File: config.mk
export PLATFORM = ihp-sg13g2
export DESIGN_NAME = mod_counter
export DESIGN_NICKNAME = d
export VERILOG_FILES = /design/src/rtl/mod_counter_pkg.sv /design/src/rtl/mod_counter_tick_divider.sv /design/src/rtl/mod_counter.sv
export SDC_FILE = /design/constraint.sdc
export NUM_CORES = 1
export LEC_CHECK = 0
export BUFFER_PORTS_ARGS = -buffer_cell sg13g2_buf_2
export CORE_AREA = 20 20 83 86
export DETAILED_ROUTE_END_ITERATION = 16
export DIE_AREA = 0 0 103 106
export GPL_TIMING_DRIVEN = 0
export PLACE_DENSITY = 0.4
export SKIP_CTS_REPAIR_TIMING = 1
export SYNTH_ARGS = -nofsm -noshare
export SYNTH_HDL_FRONTEND = slang
export SYNTH_HIERARCHICAL = 1
export SYNTH_SLANG_ARGS = --single-unit
File: constraint.sdc
create_clock -name clk -period 1.8 [get_ports clk]
set_input_delay 0.36 -clock clk [delete_from_list [all_inputs] [get_ports clk]]
set_output_delay 0.36 -clock clk [all_outputs]
set_load 0.02 [all_outputs]
File: src/rtl/mod_counter_pkg.sv
// Shared constants and helpers for the mod_counter event/timebase counter.
package mod_counter_pkg;

  localparam logic DIR_UP    = 1'b1;
  localparam logic DIR_DOWN  = 1'b0;
  localparam logic MODE_WRAP = 1'b0;
  localparam logic MODE_SAT  = 1'b1;

  // Bits needed to hold values 0..value-1; returns 0 for value <= 1.
  function automatic int unsigned clog2(input int unsigned value);
    int unsigned result;
    int unsigned v;
    result = 0;
    v      = (value > 0) ? value - 1 : 0;
    while (v > 0) begin
      result = result + 1;
      v      = v >> 1;
    end
    return result;
  endfunction

endpackage

File: src/rtl/mod_counter_tick_divider.sv
// Prescaler: emits one step per PRESCALE enabled cycles; restart drops partial progress.
module tick_divider
  import mod_counter_pkg::*;
#(
  parameter int unsigned PRESCALE = 1
) (
  input  logic clk,
  input  logic reset,
  input  logic enable,
  input  logic restart,
  output logic step
);

  localparam int unsigned CntW = (clog2(PRESCALE) > 0) ? clog2(PRESCALE) : 1;
  localparam logic [CntW-1:0] LastVal = CntW'(PRESCALE - 1);

  logic [CntW-1:0] r_pre_cnt;
  logic            w_last;

  // With PRESCALE == 1 the counter never leaves 0, so every enabled cycle is a step.
  assign w_last = (r_pre_cnt == LastVal);
  assign step   = enable && w_last;

  // Prescale counter: advances on enabled cycles, holds otherwise.
  always_ff @(posedge clk) begin
    if (reset || restart) begin
      r_pre_cnt <= '0;
    end else if (enable) begin
      r_pre_cnt <= w_last ? '0 : r_pre_cnt + 1'b1;
    end
  end

endmodule

File: src/rtl/mod_counter.sv
// Up/down modulo counter with prescaler, load, wrap/saturate, tc pulse and sticky overflow.
module mod_counter
  import mod_counter_pkg::*;
#(
  parameter int unsigned WIDTH    = 4,
  parameter int unsigned MAX_VAL  = 2**WIDTH - 1,
  parameter int unsigned PRESCALE = 1
) (
  input  logic             clk,
  input  logic             reset,
  input  logic             enable,
  input  logic             up,
  input  logic             sat_mode,
  input  logic             clear,
  input  logic             load,
  input  logic [WIDTH-1:0] load_val,
  input  logic             clr_flag,
  output logic [WIDTH-1:0] count_out,
  output logic             tc,
  output logic             ovf_flag
);

  localparam longint unsigned RangeTop = (64'd1 << WIDTH) - 64'd1;
  localparam logic [WIDTH-1:0] MaxVal  = WIDTH'(MAX_VAL);

  if (WIDTH < 1) begin : g_bad_width
    $error("mod_counter: WIDTH must be at least 1");
  end
  if (MAX_VAL < 1 || longint'(MAX_VAL) > RangeTop) begin : g_bad_max
    $error("mod_counter: MAX_VAL must be in 1..2**WIDTH-1");
  end
  if (PRESCALE < 1) begin : g_bad_prescale
    $error("mod_counter: PRESCALE must be at least 1");
  end

  logic [WIDTH-1:0] r_count;
  logic             r_tc;
  logic             r_ovf;

  logic             w_step;
  logic             w_restart;
  logic [WIDTH-1:0] w_load_val;
  logic             w_at_max;
  logic             w_at_zero;
  logic             w_boundary;
  logic             w_event;
  logic [WIDTH-1:0] w_count_step;

  assign w_restart = clear | load;

  tick_divider #(
    .PRESCALE (PRESCALE)
  ) u_tick_divider (
    .clk     (clk),
    .reset   (reset),
    .enable  (enable),
    .restart (w_restart),
    .step    (w_step)
  );

  assign w_load_val = (load_val > MaxVal) ? MaxVal : load_val;
  assign w_at_max   = (r_count == MaxVal);
  assign w_at_zero  = (r_count == '0);
  assign w_boundary = w_step && ((up == DIR_UP) ? w_at_max : w_at_zero);
  // clear and load outrank a step, so a boundary coinciding with them is not an event.
  assign w_event    = w_boundary && !w_restart;

  // Next count for a step: bounds are MaxVal and 0, never natural WIDTH-bit overflow.
  always_comb begin
    w_count_step = r_count;
    if (up == DIR_UP) begin
      if (w_at_max) begin
        w_count_step = (sat_mode == MODE_SAT) ? MaxVal : '0;
      end else begin
        w_count_step = r_count + 1'b1;
      end
    end else begin
      if (w_at_zero) begin
        w_count_step = (sat_mode == MODE_SAT) ? '0 : MaxVal;
      end else begin
        w_count_step = r_count - 1'b1;
      end
    end
  end

  // Count, tc and sticky flag registers; priority reset > clear > load > step.
  always_ff @(posedge clk) begin
    if (reset) begin
      r_count <= '0;
      r_tc    <= 1'b0;
      r_ovf   <= 1'b0;
    end else begin
      if (clear) begin
        r_count <= '0;
        r_tc    <= 1'b0;
      end else if (load) begin
        r_count <= w_load_val;
        r_tc    <= 1'b0;
      end else begin
        r_tc <= w_event;
        if (w_step) begin
          r_count <= w_count_step;
        end
      end
      // Set beats clr_flag when both happen on the same edge.
      if (w_event) begin
        r_ovf <= 1'b1;
      end else if (clr_flag) begin
        r_ovf <= 1'b0;
      end
    end
  end

  assign count_out = r_count;
  assign tc        = r_tc;
  assign ovf_flag  = r_ovf;

endmodule

* Word-level counts from Yosys, hierarchy flattened
Index checks and enable logic that the tools add are counted. Widths: inputs -> output; s select.
Operators by class: add/sub/neg operators 3, equality and inequality tests 1, mux-type cells 11, bitwise gates (word level) 2, reductions and logical operators 10
Operators by type and width (number):
- $mux 4 | 7
- $add 4x1->4 const B | 1
- $eq 4x4->1 const B | 1
- $logic_not 4->1 | 1
- $mux 1 | 4
- $reduce_bool 2->1 | 2
- $sub 4x1->4 const B | 1
- $logic_and 1x1->1 | 3
- $reduce_or 3->1 | 1
- $reduce_or 2->1 | 1
- $add 1x1->1 const B | 1
- $logic_not 1->1 | 1
- $logic_or 1x1->1 | 1
- $not 1->1 | 1
- $or 1x1->1 | 1
Storage, ports and cells: bits in registers 7, bits of input ports 12, output and inout bits 6, logic and storage cells 31

* Longest topological paths before layout
Gate-level depths: netlist of the first run.
word-level depth 5, mapped depth 5, depth with buffers taken out 4

* By module
The synthesis of the first run kept the hierarchy.
Modules (own cells, without submodules):
- mod_counter | instances 1, cells an instance 59, area an instance 810.9 um^2, seq. area each 293.9 um^2
- tick_divider | instances 1, cells an instance 1, area an instance 7.3 um^2, seq. area each 0.0 um^2

* Least setup slack after synthesis of the first run
No wires, ideal clock.
kind in2reg, start in load, end reg r_count[2], in the netlist count_out[2], library setup time 0.117 ns, data arrival time 0.875 ns, required time 1.683 ns, slack 0.808 ns, stages 5, buffers on the path 1, cell sequence buf_8 > or2_1 > or3_1 > a221oi_1 > a21o_1
Between the ends: longest elaborated chain between the ends 1, elaborated cells between the ends (all ways) 2, classes of those cells mux: 1; reduce/logical: 1
Ends and longest elaborated chain:
- start, declared | RTL line mod_counter.sv:15 | input logic load,
- $mux 4 or $reduce_bool 2->1 (tied branches)
- end signal, assigned | RTL line mod_counter.sv:97 | r_count <= w_load_val;
- end signal, assigned | RTL line mod_counter.sv:102 | r_count <= w_count_step;
- end, declared | RTL line mod_counter.sv:36 | logic [WIDTH-1:0] r_count;
Parallel ways exist; a longest one is shown, timed or not. A chain may end at the register's enable or synchronous reset.

* Worst setup path in the final report of the first run
start reg r_count[1], in the netlist count_out[1], end reg r_count[3], in the netlist count_out[3]
Between the ends: longest elaborated chain between the ends 5, elaborated cells between the ends (all ways) 9, classes of those cells add/sub: 2; eq/ne: 1; mux: 5; reduce/logical: 1
Ends and longest elaborated chain:
- $sub 4x1->4 (tied with other cells) | RTL line mod_counter.sv:81 | w_count_step = r_count - 1'b1;
- $mux 4 (on tied branches) | RTL line mod_counter.sv:78, mod_counter.sv:72
- $mux 4 (*) | RTL line mod_counter.sv:71 | if (up == DIR_UP) begin
- $mux 4 (*) | RTL line mod_counter.sv:101 | if (w_step) begin
- $mux 4 (*) | RTL line mod_counter.sv:96 | end else if (load) begin
Mark *: on every way between the ends. The rest lies on a longest branch, timed or not. The select of a mux whose other input is x is not followed.

==> summary.txt, run 1 <==
Synth
  • Post-synth top area share: ~36%
  • Gate Count Post-Synth: 60
  • Seq/Total Area, Yosys: 35.9%
  • Count leader, synth: a21oi_1
  • Syn Area/Cell: between 10 and 15 um2
  • Commonest cells post-synth: a21oi_1, dfrbpq_1, o21ai_1, inv_1, nor2b_1
  • Post-synth top area cell: dfrbpq_1
  • Ys flop type: dfrbpq_1
  • Cell area after synthesis: 818 um2
  • Number of library cell types mapped by synthesis: 22
  • Warning count from the yosys run: 4
  • Seq cells post-synth: 6
  • Area contributors post-synth: dfrbpq_1, a21oi_1, o21ai_1

GRT
  • Vias in the first global route: 492
  • GRT Metal4 Usage: 0%
  • Grt peak-use layer: Metal2
  • Total grt overflow: 0
  • Metal2 Usage GRT: 7.72%
  • All-Layer GR Usage: about 2.7%
  • Largest net degree at the start of global routing: 9
  • First-pass GRT wire length: 3.10 mm
  • Initial antenna violation count: 0
  • Routing usage on Metal3: 3.69%

STA
  • Least-Margin Pin Slew: 0.252 ns
  • Slew Viols, Final: 0
  • Setup TNS: 0 ns
  • Pins over their fanout limit: 0
  • Final period util: roughly 61%
  • Final hold vios: 0
  • Hold WS: 0.288 ns
  • RSZ-0062 raised after global routing: false
  • Setup-failing EPs final: 0
  • Tmin final: between 1 and 1.5 ns
  • Slew headroom: between 80% and 90%
  • Clock skew: around 0.000071 ns
  • Fmax: between 900 and 1000 MHz

Die
  • Starting density of the core: a little over a fifth
  • CORE AREA: 0.00377 mm2
  • DIE WIDTH: between 100 and 150 um
  • Die height: 106 um
  • I/O Pins: 18
  • N_taps: 0
  • Site Rows: 16
  • Die area: 0.0109 mm2

Setup path
  • CP Cell Sequence: buf_1, nor4_2, a21oi_1, or3_1, a221oi_1
  • CP max-delay cell: nor4_2
  • Critical R2R Launch: count_out[1]$_SDFFE_PP0P_
  • CP Max Fanout: 8
  • Top delay family on crit path: simple AND/OR/NAND/NOR gates
  • FF-to-FF path depth: 5
  • CP required: 1.81 ns
  • Crit path kind: register to register
  • Critical path data arrival time: roughly 1.1 ns
  • CP bufs+invs: 1
  • CP startpoint kind: register
  • Worst Setup End Kind: register
  • Reg2reg end: count_out[3]$_SDFFE_PP0P_
  • R2R Setup Slk: between 0.6 and 0.7 ns
  • CP peak stage delay: 0.28 ns

Placement
  • Final GP Congestion: between 0.4 and 0.5
  • Post-DP HPWL: 1.59 mm
  • Port Buffer Count: 15

Cells and area
  • Share of post-route cells with drive strength above 1: a little under a quarter
  • # fillers: roughly 280
  • Nets: 102
  • Area Overhead vs Synth: 28.8%
  • Antenna cells: 0

Drt
  • Vias/cell: roughly 5.2
  • WL/cell: 22.0 um
  • Initial DRC count: 28
  • Total Wirelength: 1.94 mm
  • Drt pass-1 iters: 4
  • ANT nets after route: 0
  • Vias: 459
  • Post-route DRC: 0

Min path
  • Hold EP: ovf_flag$_SDFFE_PP0P_
  • Hold Crit Depth: 2
  • HP Class: register to register
  • Hold wc startpoint: ovf_flag$_SDFFE_PP0P_

Run status
  • Outcome: finished clean

Clocking
  • CTS tree: built
  • H-tree levels: 1
  • CTS Buf Count: 3
  • Clk sink count: 6
  • CTS max path bufs: 2
  • Worst-path clk slew: around 0.040 ns
  • Clk Latency, worst-skew pair: roughly 0.15 ns
  • CTS root buf: buf_2

Power and ir drop
  • Leakage power: 171 nW
  • VDD IR max: 0.722 mV
  • PwrDens: 286 mW/mm2

Job
  • Max_cap viols: 0
==> sequential cells by signal (all words and copies together) (netlist names) <==
name and count:
count_out 4, ovf_flag 1, tc 1
==> tightest hold or removal path, delay by kind of cell (launching register included) <==
| family | cells | cell delay [ns] |
|---|---|---|
| AO/OA/AOI/OAI | 1 | 0.04 |
| flip-flops | 1 | 0.18 |
| AND/OR/NAND/NOR | 1 | 0.04 |
==> cells by family after synthesis <==
family	after synthesis	share of synthesized area, %
DFF	6	35.9
and+or+nand+nor	25	29.7
other	1	0.887
AOI/OAI and AO/OA	21	26.4
buffers and inverters	7	7.10
==> layer usage <==
layer / vias up / wire length [um]
Metal3: 6 / 743
Metal4: 0 / 22
Metal5: - / 0
Metal1: 270 / -
Metal2: 183 / 1170
==> cell usage in the layout, fill, tap and decap left out, types with 2 or more instances in the layout <==
master,count
a21oi_1,8
a221oi_1,3
a22oi_1,3
and2_1,2
buf_1,6
buf_2,18
dfrbpq_1,6
inv_1,5
nand2_1,4
nor2_1,3
nor2b_1,5
o21ai_1,6
or2_1,3
or3_1,2
tiehi,6
==> final cells by class <==
class | instances | area [um2] | share of cell area (%)
Multi-Input combinational cell | 46 | 459 | 43.5
Sequential cell | 6 | 294 | 27.9
Timing Repair Buffer | 20 | 172 | 16.4
Tie cell | 6 | 43.5 | 4.13
Buffer | 2 | 30.8 | 2.93
Clock buffer | 3 | 27.2 | 2.58
Inverter | 5 | 27.2 | 2.58
==> through the flow <==
step | utilization (%) | cell area [um2] | total power, mW | cells | setup slack [ns]
floorplan | - | 855 | 0.218 | 65 | 0.808
global placement | 26.3 | 991 | 0.236 | 80 | 0.602
detailed placement | 27.2 | 1030 | 0.238 | 85 | 0.600
CTS | 27.9 | 1050 | 0.306 | 88 | 0.682
global route | 27.9 | 1050 | 0.318 | 88 | 0.619
finish | 27.9 | 1050 | 0.302 | 88 | 0.697
==> power breakdown <==
group | total, mW | switching (mW) | internal, mW
Sequential | 0.187 | 0.00109 | 0.185
Clock | 0.0666 | 0.0337 | 0.0328
Combinational | 0.0487 | 0.0271 | 0.0216
==> how the worst max path moves through the flow <==
stage               slack, ns                        end                      start  depth (start not counted)
floorplan                0.81  count_out[2]$_SDFFE_PP0P_                       load                          5
finish                   0.70  count_out[3]$_SDFFE_PP0P_  count_out[1]$_SDFFE_PP0P_                          5
CTS                      0.68  count_out[3]$_SDFFE_PP0P_  count_out[1]$_SDFFE_PP0P_                          5
global placement         0.60  count_out[3]$_SDFFE_PP0P_                         up                          5
global route             0.62  count_out[3]$_SDFFE_PP0P_  count_out[2]$_SDFFE_PP0P_                          5
detailed placement       0.60  count_out[2]$_SDFFE_PP0P_                       load                          6
Note: power is estimated with default switching activity, not from simulation.
==> run 2: changes to the inputs <==
clock period = 1.02 ns   (was 1.8 ns; I/O delays follow)
==> run 2 against run 1 <==
Against the previous run:
- core utilization is 2.3 points higher
- sequential power is 77% higher
- die area stayed put
- total power is 81% higher
- clock skew hardly changed
- sequential share of layout area is 1.8 points lower
- critical path depth stayed put
- clock-buffer cell count stayed put
- fmax is 9.1% higher
- final cell count is 6.8% higher
- register-to-register slack worse by 0.69 ns
- first-iteration DRC count is 25% higher
- critical path type unchanged
==> summary.txt, run 2 (same netlist as run 1, synthesis figures left out) <==
STA
  • Fmax: 989 MHz (+9.1%)
  • Least-Margin Pin Slew: 0.221 ns (-0.0313 ns)
  • Clock skew: 0.0000699 ns (-0.00000143 ns)
  • Final period util: 99.1% (+38 points)
  • Tmin final: 1.01 ns (-0.0918 ns)
  • Pins over their fanout limit: 0 (unchanged)
  • Setup-failing EPs final: 0 (unchanged)
  • Slew Viols, Final: 0 (unchanged)
  • Final hold vios: 0 (unchanged)
  • Slew headroom: 91.2% (+1.2 points)
  • Hold WS: 0.235 ns (-0.0530 ns)
  • RSZ-0062 raised after global routing: true
  • Setup TNS: 0 ns (unchanged)
  • Final WS setup: 0.00875 ns (-0.688 ns)

GRT
  • Initial antenna violation count: 0 (unchanged)
  • Vias in the first global route: 492 (unchanged)
  • Total grt overflow: 0 (unchanged)
  • Largest net degree at the start of global routing: 9 (unchanged)
  • First-pass GRT wire length: 3.10 mm (unchanged)
  • All-Layer GR Usage: 2.70% (unchanged)

Cells and area
  • Finished Layout Cells: 94 (+6.8%)
  • Share of post-route cells with drive strength above 1: 27.7% (+3.8 points)
  • Area of the multi-input gates: 459 um2 (unchanged)
  • Final Util: 30.2% (+2.3 points)
  • Antenna cells: 0 (unchanged)
  • # fillers: 270 (-3.2%)
  • Flip-flop count of the largest register after layout: 4 (unchanged)
  • Commonest non-fill, non-tap cell in the layout: buf_2
  • Nets: 108 (+5.9%)
  • Commonest cells after routing, fill and taps aside: buf_2, buf_1, a21oi_1
  • Area Overhead vs Synth: 39.5%
  • Register area: 298 um2 (+1.2%)

Setup path
  • R2R Setup Slk: 0.009 ns (-0.69 ns)
  • CP startpoint kind: register
  • CP Max Fanout: 7 (-1)
  • Reg2reg end: count_out[3]$_SDFFE_PP0P_
  • Worst Setup End Kind: register
  • Critical R2R Launch: count_out[1]$_SDFFE_PP0P_
  • Critical path data arrival time: 1.02 ns (-0.10 ns)
  • CP required: 1.03 ns (-0.78 ns)
  • FF-to-FF path depth: 5 (unchanged)
  • Crit path kind: register to register

Placement
  • Port Buffer Count: 15 (unchanged)
  • Pre-CTS setup slack: -0.0743 ns (-0.674 ns)
  • Post-DP HPWL: 1.59 mm (unchanged)
  • Final GP Congestion: 0.477 (unchanged)
  • Placed insts: 85 (unchanged)

Min path
  • HP Class: input port to register
  • Hold EP: count_out[3]$_SDFFE_PP0P_
  • Hold Crit Depth: 3 (+1)
  • Hold wc startpoint: load_val[3]

Die
  • Site Rows: 16 (unchanged)
  • Die area: 0.0109 mm2 (unchanged)
  • N_taps: 0 (unchanged)
  • Starting density of the core: 21.7% (unchanged)
  • I/O Pins: 18 (unchanged)
  • CORE AREA: 0.00377 mm2 (unchanged)
  • DIE WIDTH: 103 um (unchanged)
  • Die height: 106 um (unchanged)

Drt
  • ANT nets after route: 0 (unchanged)
  • Vias: 475 (+3.5%)
  • Drt pass-1 iters: 4 (unchanged)
  • WL/cell: 21.0 um (-4.9%)
  • Post-route DRC: 0 (unchanged)
  • Initial DRC count: 35 (+25%)
  • Total Wirelength: 1.97 mm (+1.6%)
  • Vias/cell: 5.05 (-3.1%)

Job
  • Max_cap viols: 0 (unchanged)

Run status
  • Outcome: finished clean

Clocking
  • Clk sink count: 6 (unchanged)
  • CTS tree: built
  • CTS root buf: buf_2
  • CTS max path bufs: 2 (unchanged)
  • Clk Latency, worst-skew pair: 0.15 ns (about the same)
  • CTS Buf Count: 3 (unchanged)
  • H-tree levels: 1 (unchanged)
  • Worst-path clk slew: 0.04 ns (about the same)

Power and ir drop
  • PwrDens: 478 mW/mm2 (+67%)
  • Leakage power: 168 nW (-1.4%)
  • VDD IR max: 1.37 mV (+90%)
## run 2: critical path, stage by stage, from the launching register on
cell      delay [ns]
dfrbpq_2        0.19
buf_8           0.08
nor4_2          0.23
a21oi_1         0.11
or3_1           0.15
a221oi_1        0.12
## run 2: through the flow
step	power (mW)	instance area (um2)
after CTS	0.540	1050
after global routing	0.575	1140
after detailed placement	0.420	1030
final	0.545	1140
after floorplan	0.385	855
after global placement	0.417	991
## run 2: worst max-delay path by stage
stage	startpoint	end	cells past startpoint
2_1_floorplan	count_out[1]$_SDFFE_PP0P_	count_out[3]$_SDFFE_PP0P_	4
3_3_place_gp	count_out[1]$_SDFFE_PP0P_	count_out[3]$_SDFFE_PP0P_	4
3_5_place_dp	count_out[1]$_SDFFE_PP0P_	count_out[3]$_SDFFE_PP0P_	5
4_1_cts	count_out[1]$_SDFFE_PP0P_	count_out[3]$_SDFFE_PP0P_	5
5_1_grt	count_out[1]$_SDFFE_PP0P_	count_out[3]$_SDFFE_PP0P_	5
6_report	count_out[1]$_SDFFE_PP0P_	count_out[3]$_SDFFE_PP0P_	5
## run 2: final cells by class
cell class	count	share of cell area (%)
Sequential cell	6	26.1
Inverter	5	2.38
Buffer	2	2.70
Multi-Input combinational cell	46	40.2
Tie cell	6	3.82
Timing Repair Buffer	26	22.4
Clock buffer	3	2.38
## run 2: metal layers
layer   up-vias  wire, um  global-route usage [%]
Metal4        0        18                       0
Metal1      281         -                       -
Metal5        -         0                       0
Metal2      190      1200                    7.72
Metal3        4       751                    3.69
## run 2: power breakdown
part           internal, mW  switching, mW  total (mW)
logic                0.0480         0.0493      0.0973
registers             0.328        0.00272       0.331
clock network        0.0579         0.0585       0.117
==> run 3: changes to the inputs <==
SYNTH_HIERARCHICAL = default   (was 1)
==> run 3 against run 2 <==
Against the previous run:
- global-route usage down 0.14 points
- first-iteration DRC count down 49%
- clock power down 7%
- fmax up 4.0%
- non-clock buffer count down 6
- area after synthesis up 0.89%
- flip-flop and latch count unchanged
- via count down 6.1%
- critical path depth up 1
- sequential share of layout area up 0.96 points
- largest power group unchanged
- critical path type unchanged
- sequential power about the same
==> summary.txt, run 3 <==
Run status
  • Outcome: finished clean

Drt
  • Initial DRC count: 18 (-49%)
  • WL/cell: 21.3 um (+1.8%)
  • Drt pass-1 iters: 4 (unchanged)
  • Vias/cell: 5.19 (+2.6%)
  • Post-route DRC: 0 (unchanged)
  • Vias: 446 (-6.1%)
  • Total Wirelength: 1.84 mm (-6.9%)
  • ANT nets after route: 0 (unchanged)

Cells and area
  • Area of the multi-input gates: 463 um2 (+0.79%)
  • Nets: 100 (-7.4%)
  • Register area: 296 um2 (-0.61%)
  • Antenna cells: 0 (unchanged)
  • Flip-flop count of the largest register after layout: 4 (unchanged)
  • Commonest cells after routing, fill and taps aside: buf_2, a22oi_1, nor2b_1, tiehi
  • Share of post-route cells with drive strength above 1: 32.6% (+4.9 points)
  • Area Overhead vs Synth: 32.5%
  • Commonest non-fill, non-tap cell in the layout: buf_2
  • # fillers: 279 (+3.3%)
  • Design Area, Final: 0.00109 mm2 (-4.1%)

Synth
  • Commonest cells post-synth: a22oi_1, dfrbpq_1, nor2b_1
  • Syn Area/Cell: 14.5 um2 (+6.2%)
  • Post-synth top area share: 35.6% (-0.31 points)
  • Seq/Total Area, Yosys: 35.6% (-0.31 points)
  • Gate Count Post-Synth: 57 (-5.0%)
  • Seq cells post-synth: 6 (unchanged)
  • Post-synth top area cell: dfrbpq_1
  • Ys flop type: dfrbpq_1
  • Number of library cell types mapped by synthesis: 21 (-4.5%)
  • Cell area after synthesis: 826 um2 (+0.89%)
  • Warning count from the yosys run: 1 (-3)
  • Area contributors post-synth: dfrbpq_1, a22oi_1, nor2b_1

Clocking
  • CTS tree: built
  • Clk Latency, worst-skew pair: 0.14 ns (about the same)
  • CTS max path bufs: 2 (unchanged)
  • H-tree levels: 1 (unchanged)
  • Clk sink count: 6 (unchanged)
  • CTS root buf: buf_2
  • Worst-path clk slew: 0.04 ns (about the same)
  • CTS Buf Count: 3 (unchanged)

Die
  • I/O Pins: 18 (unchanged)
  • Site Rows: 16 (unchanged)
  • Die area: 0.0109 mm2 (unchanged)
  • CORE AREA: 0.00377 mm2 (unchanged)
  • N_taps: 0 (unchanged)
  • DIE WIDTH: 103 um (unchanged)
  • Starting density of the core: 21.9% (+0.19 points)
  • Die height: 106 um (unchanged)

STA
  • Least-Margin Pin Slew: 0.198 ns (-0.0226 ns)
  • Slew Viols, Final: 0 (unchanged)
  • Hold WS: 0.271 ns (+0.0355 ns)
  • Clock skew: 0.00157 ns (+0.00150 ns)
  • Tmin final: 0.972 ns (-0.0393 ns)
  • Setup-failing EPs final: 0 (unchanged)
  • Final period util: 95.3% (-3.8 points)
  • Final WS setup: 0.0480 ns (+0.0393 ns)
  • Slew headroom: 92.1% (+0.90 points)
  • Fmax: 1030 MHz (+4.0%)
  • Setup TNS: 0 ns (unchanged)
  • RSZ-0062 raised after global routing: false
  • Final hold vios: 0 (unchanged)
  • Pins over their fanout limit: 0 (unchanged)

GRT
  • Total grt overflow: 0 (unchanged)
  • All-Layer GR Usage: 2.55% (-0.14 points)
  • Largest net degree at the start of global routing: 9 (unchanged)
  • First-pass GRT wire length: 2.91 mm (-6.3%)
  • Vias in the first global route: 490 (-0.41%)
  • Initial antenna violation count: 0 (unchanged)

Job
  • Max_cap viols: 0 (unchanged)

Setup path
  • Most frequent CP cell: a21o_1
  • CP Max Fanout: 8 (+1)
  • Crit path kind: register to register
  • Critical path data arrival time: 1.01 ns (about the same)
  • CP max-delay cell: dfrbpq_2
  • CP startpoint kind: register
  • CP required: 1.05 ns (+0.02 ns)
  • CP Cell Sequence: buf_16, buf_8, and4_2, a21o_1, a22oi_1, a21o_1
  • Worst Setup End Kind: register
  • CP peak stage delay: 0.21 ns (-0.02 ns)

Power and ir drop
  • Leakage power: 170 nW (+0.96%)
  • PwrDens: 488 mW/mm2 (+2.2%)
  • VDD IR max: 1.66 mV (+21%)

Placement
  • Post-DP HPWL: 1.51 mm (-4.7%)
  • Placed inst area: 0.00105 mm2 (+1.8%)
  • Final GP Congestion: 0.509 (+6.6%)
  • Pre-CTS setup slack: -0.102 ns (-0.0276 ns)
  • Port Buffer Count: 17 (+2)

Min path
  • HP Class: input port to register
## run 3: cell count changes in the layout (fill, tap and decap cells not counted), sizes merged, moves of 2 or more
cell    previous run  this run
inv                5         3
nor2               3         5
a21oi              8         5
or2                3         1
a221oi             3         1
or3                2         0
buf               31        25
a22oi              3         6
## run 3: final timing paths
kind,depth (start not counted),end,slack [ns],startpoint
max,6,count_out[3]$_SDFFE_PP0P_,0.05,count_out[1]$_SDFFE_PP0P_
min,4,ovf_flag$_SDFFE_PP0P_,0.27,clr_flag
max reg2reg,6,count_out[3]$_SDFFE_PP0P_,0.05,count_out[1]$_SDFFE_PP0P_
min reg2reg,2,ovf_flag$_SDFFE_PP0P_,0.31,ovf_flag$_SDFFE_PP0P_
## run 3: power by group
group	total, mW	switching, mW	internal [mW]
combinational	0.0925	0.0452	0.0472
clock	0.109	0.0509	0.0577
sequential	0.333	0.00473	0.328
## run 3: final cells by class
cell class | instances | share of cell area (%)
sequential | 6 | 27.0
clock buffer | 3 | 2.49
tie | 6 | 3.98
buffer | 1 | 4.15
timing repair buffer | 21 | 18.6
multi-input combinational | 46 | 42.3
inverter | 3 | 1.49
## run 3: worst max-delay path: cells and delay by family, from the launching register on
family	cells	cell delay, ns
simple gates	1	0.20
flops	1	0.21
compound gates	3	0.30
buf+inv	2	0.15
## run 3: cells by family after synthesis
| family | after synthesis | synth area share [%] |
|---|---|---|
| AND/OR/NAND/NOR | 25 | 28.1 |
| XOR/XNOR | 1 | 1.76 |
| AO/OA/AOI/OAI | 19 | 23.7 |
| multiplexers | 1 | 2.42 |
| other | 1 | 0.879 |
| buffers and inverters | 4 | 7.47 |
| flip-flops | 6 | 35.6 |
## run 3: through the flow
stage / power (mW) / std cells / utilization (%)
after floorplan: 0.388 / 62 / -
after detailed placement: 0.425 / 83 / 27.7
after global placement: 0.423 / 79 / 26.9
after CTS: 0.537 / 86 / 28.4
after global routing: 0.566 / 86 / 29.0
final: 0.534 / 86 / 29.0
## run 3: metal layers
layer	routed length, um	global-route usage, %	vias up
Metal4	13	0	0
Metal3	865	4.51	4
Metal5	0	0	-
Metal2	956	5.89	179
Metal1	-	-	263
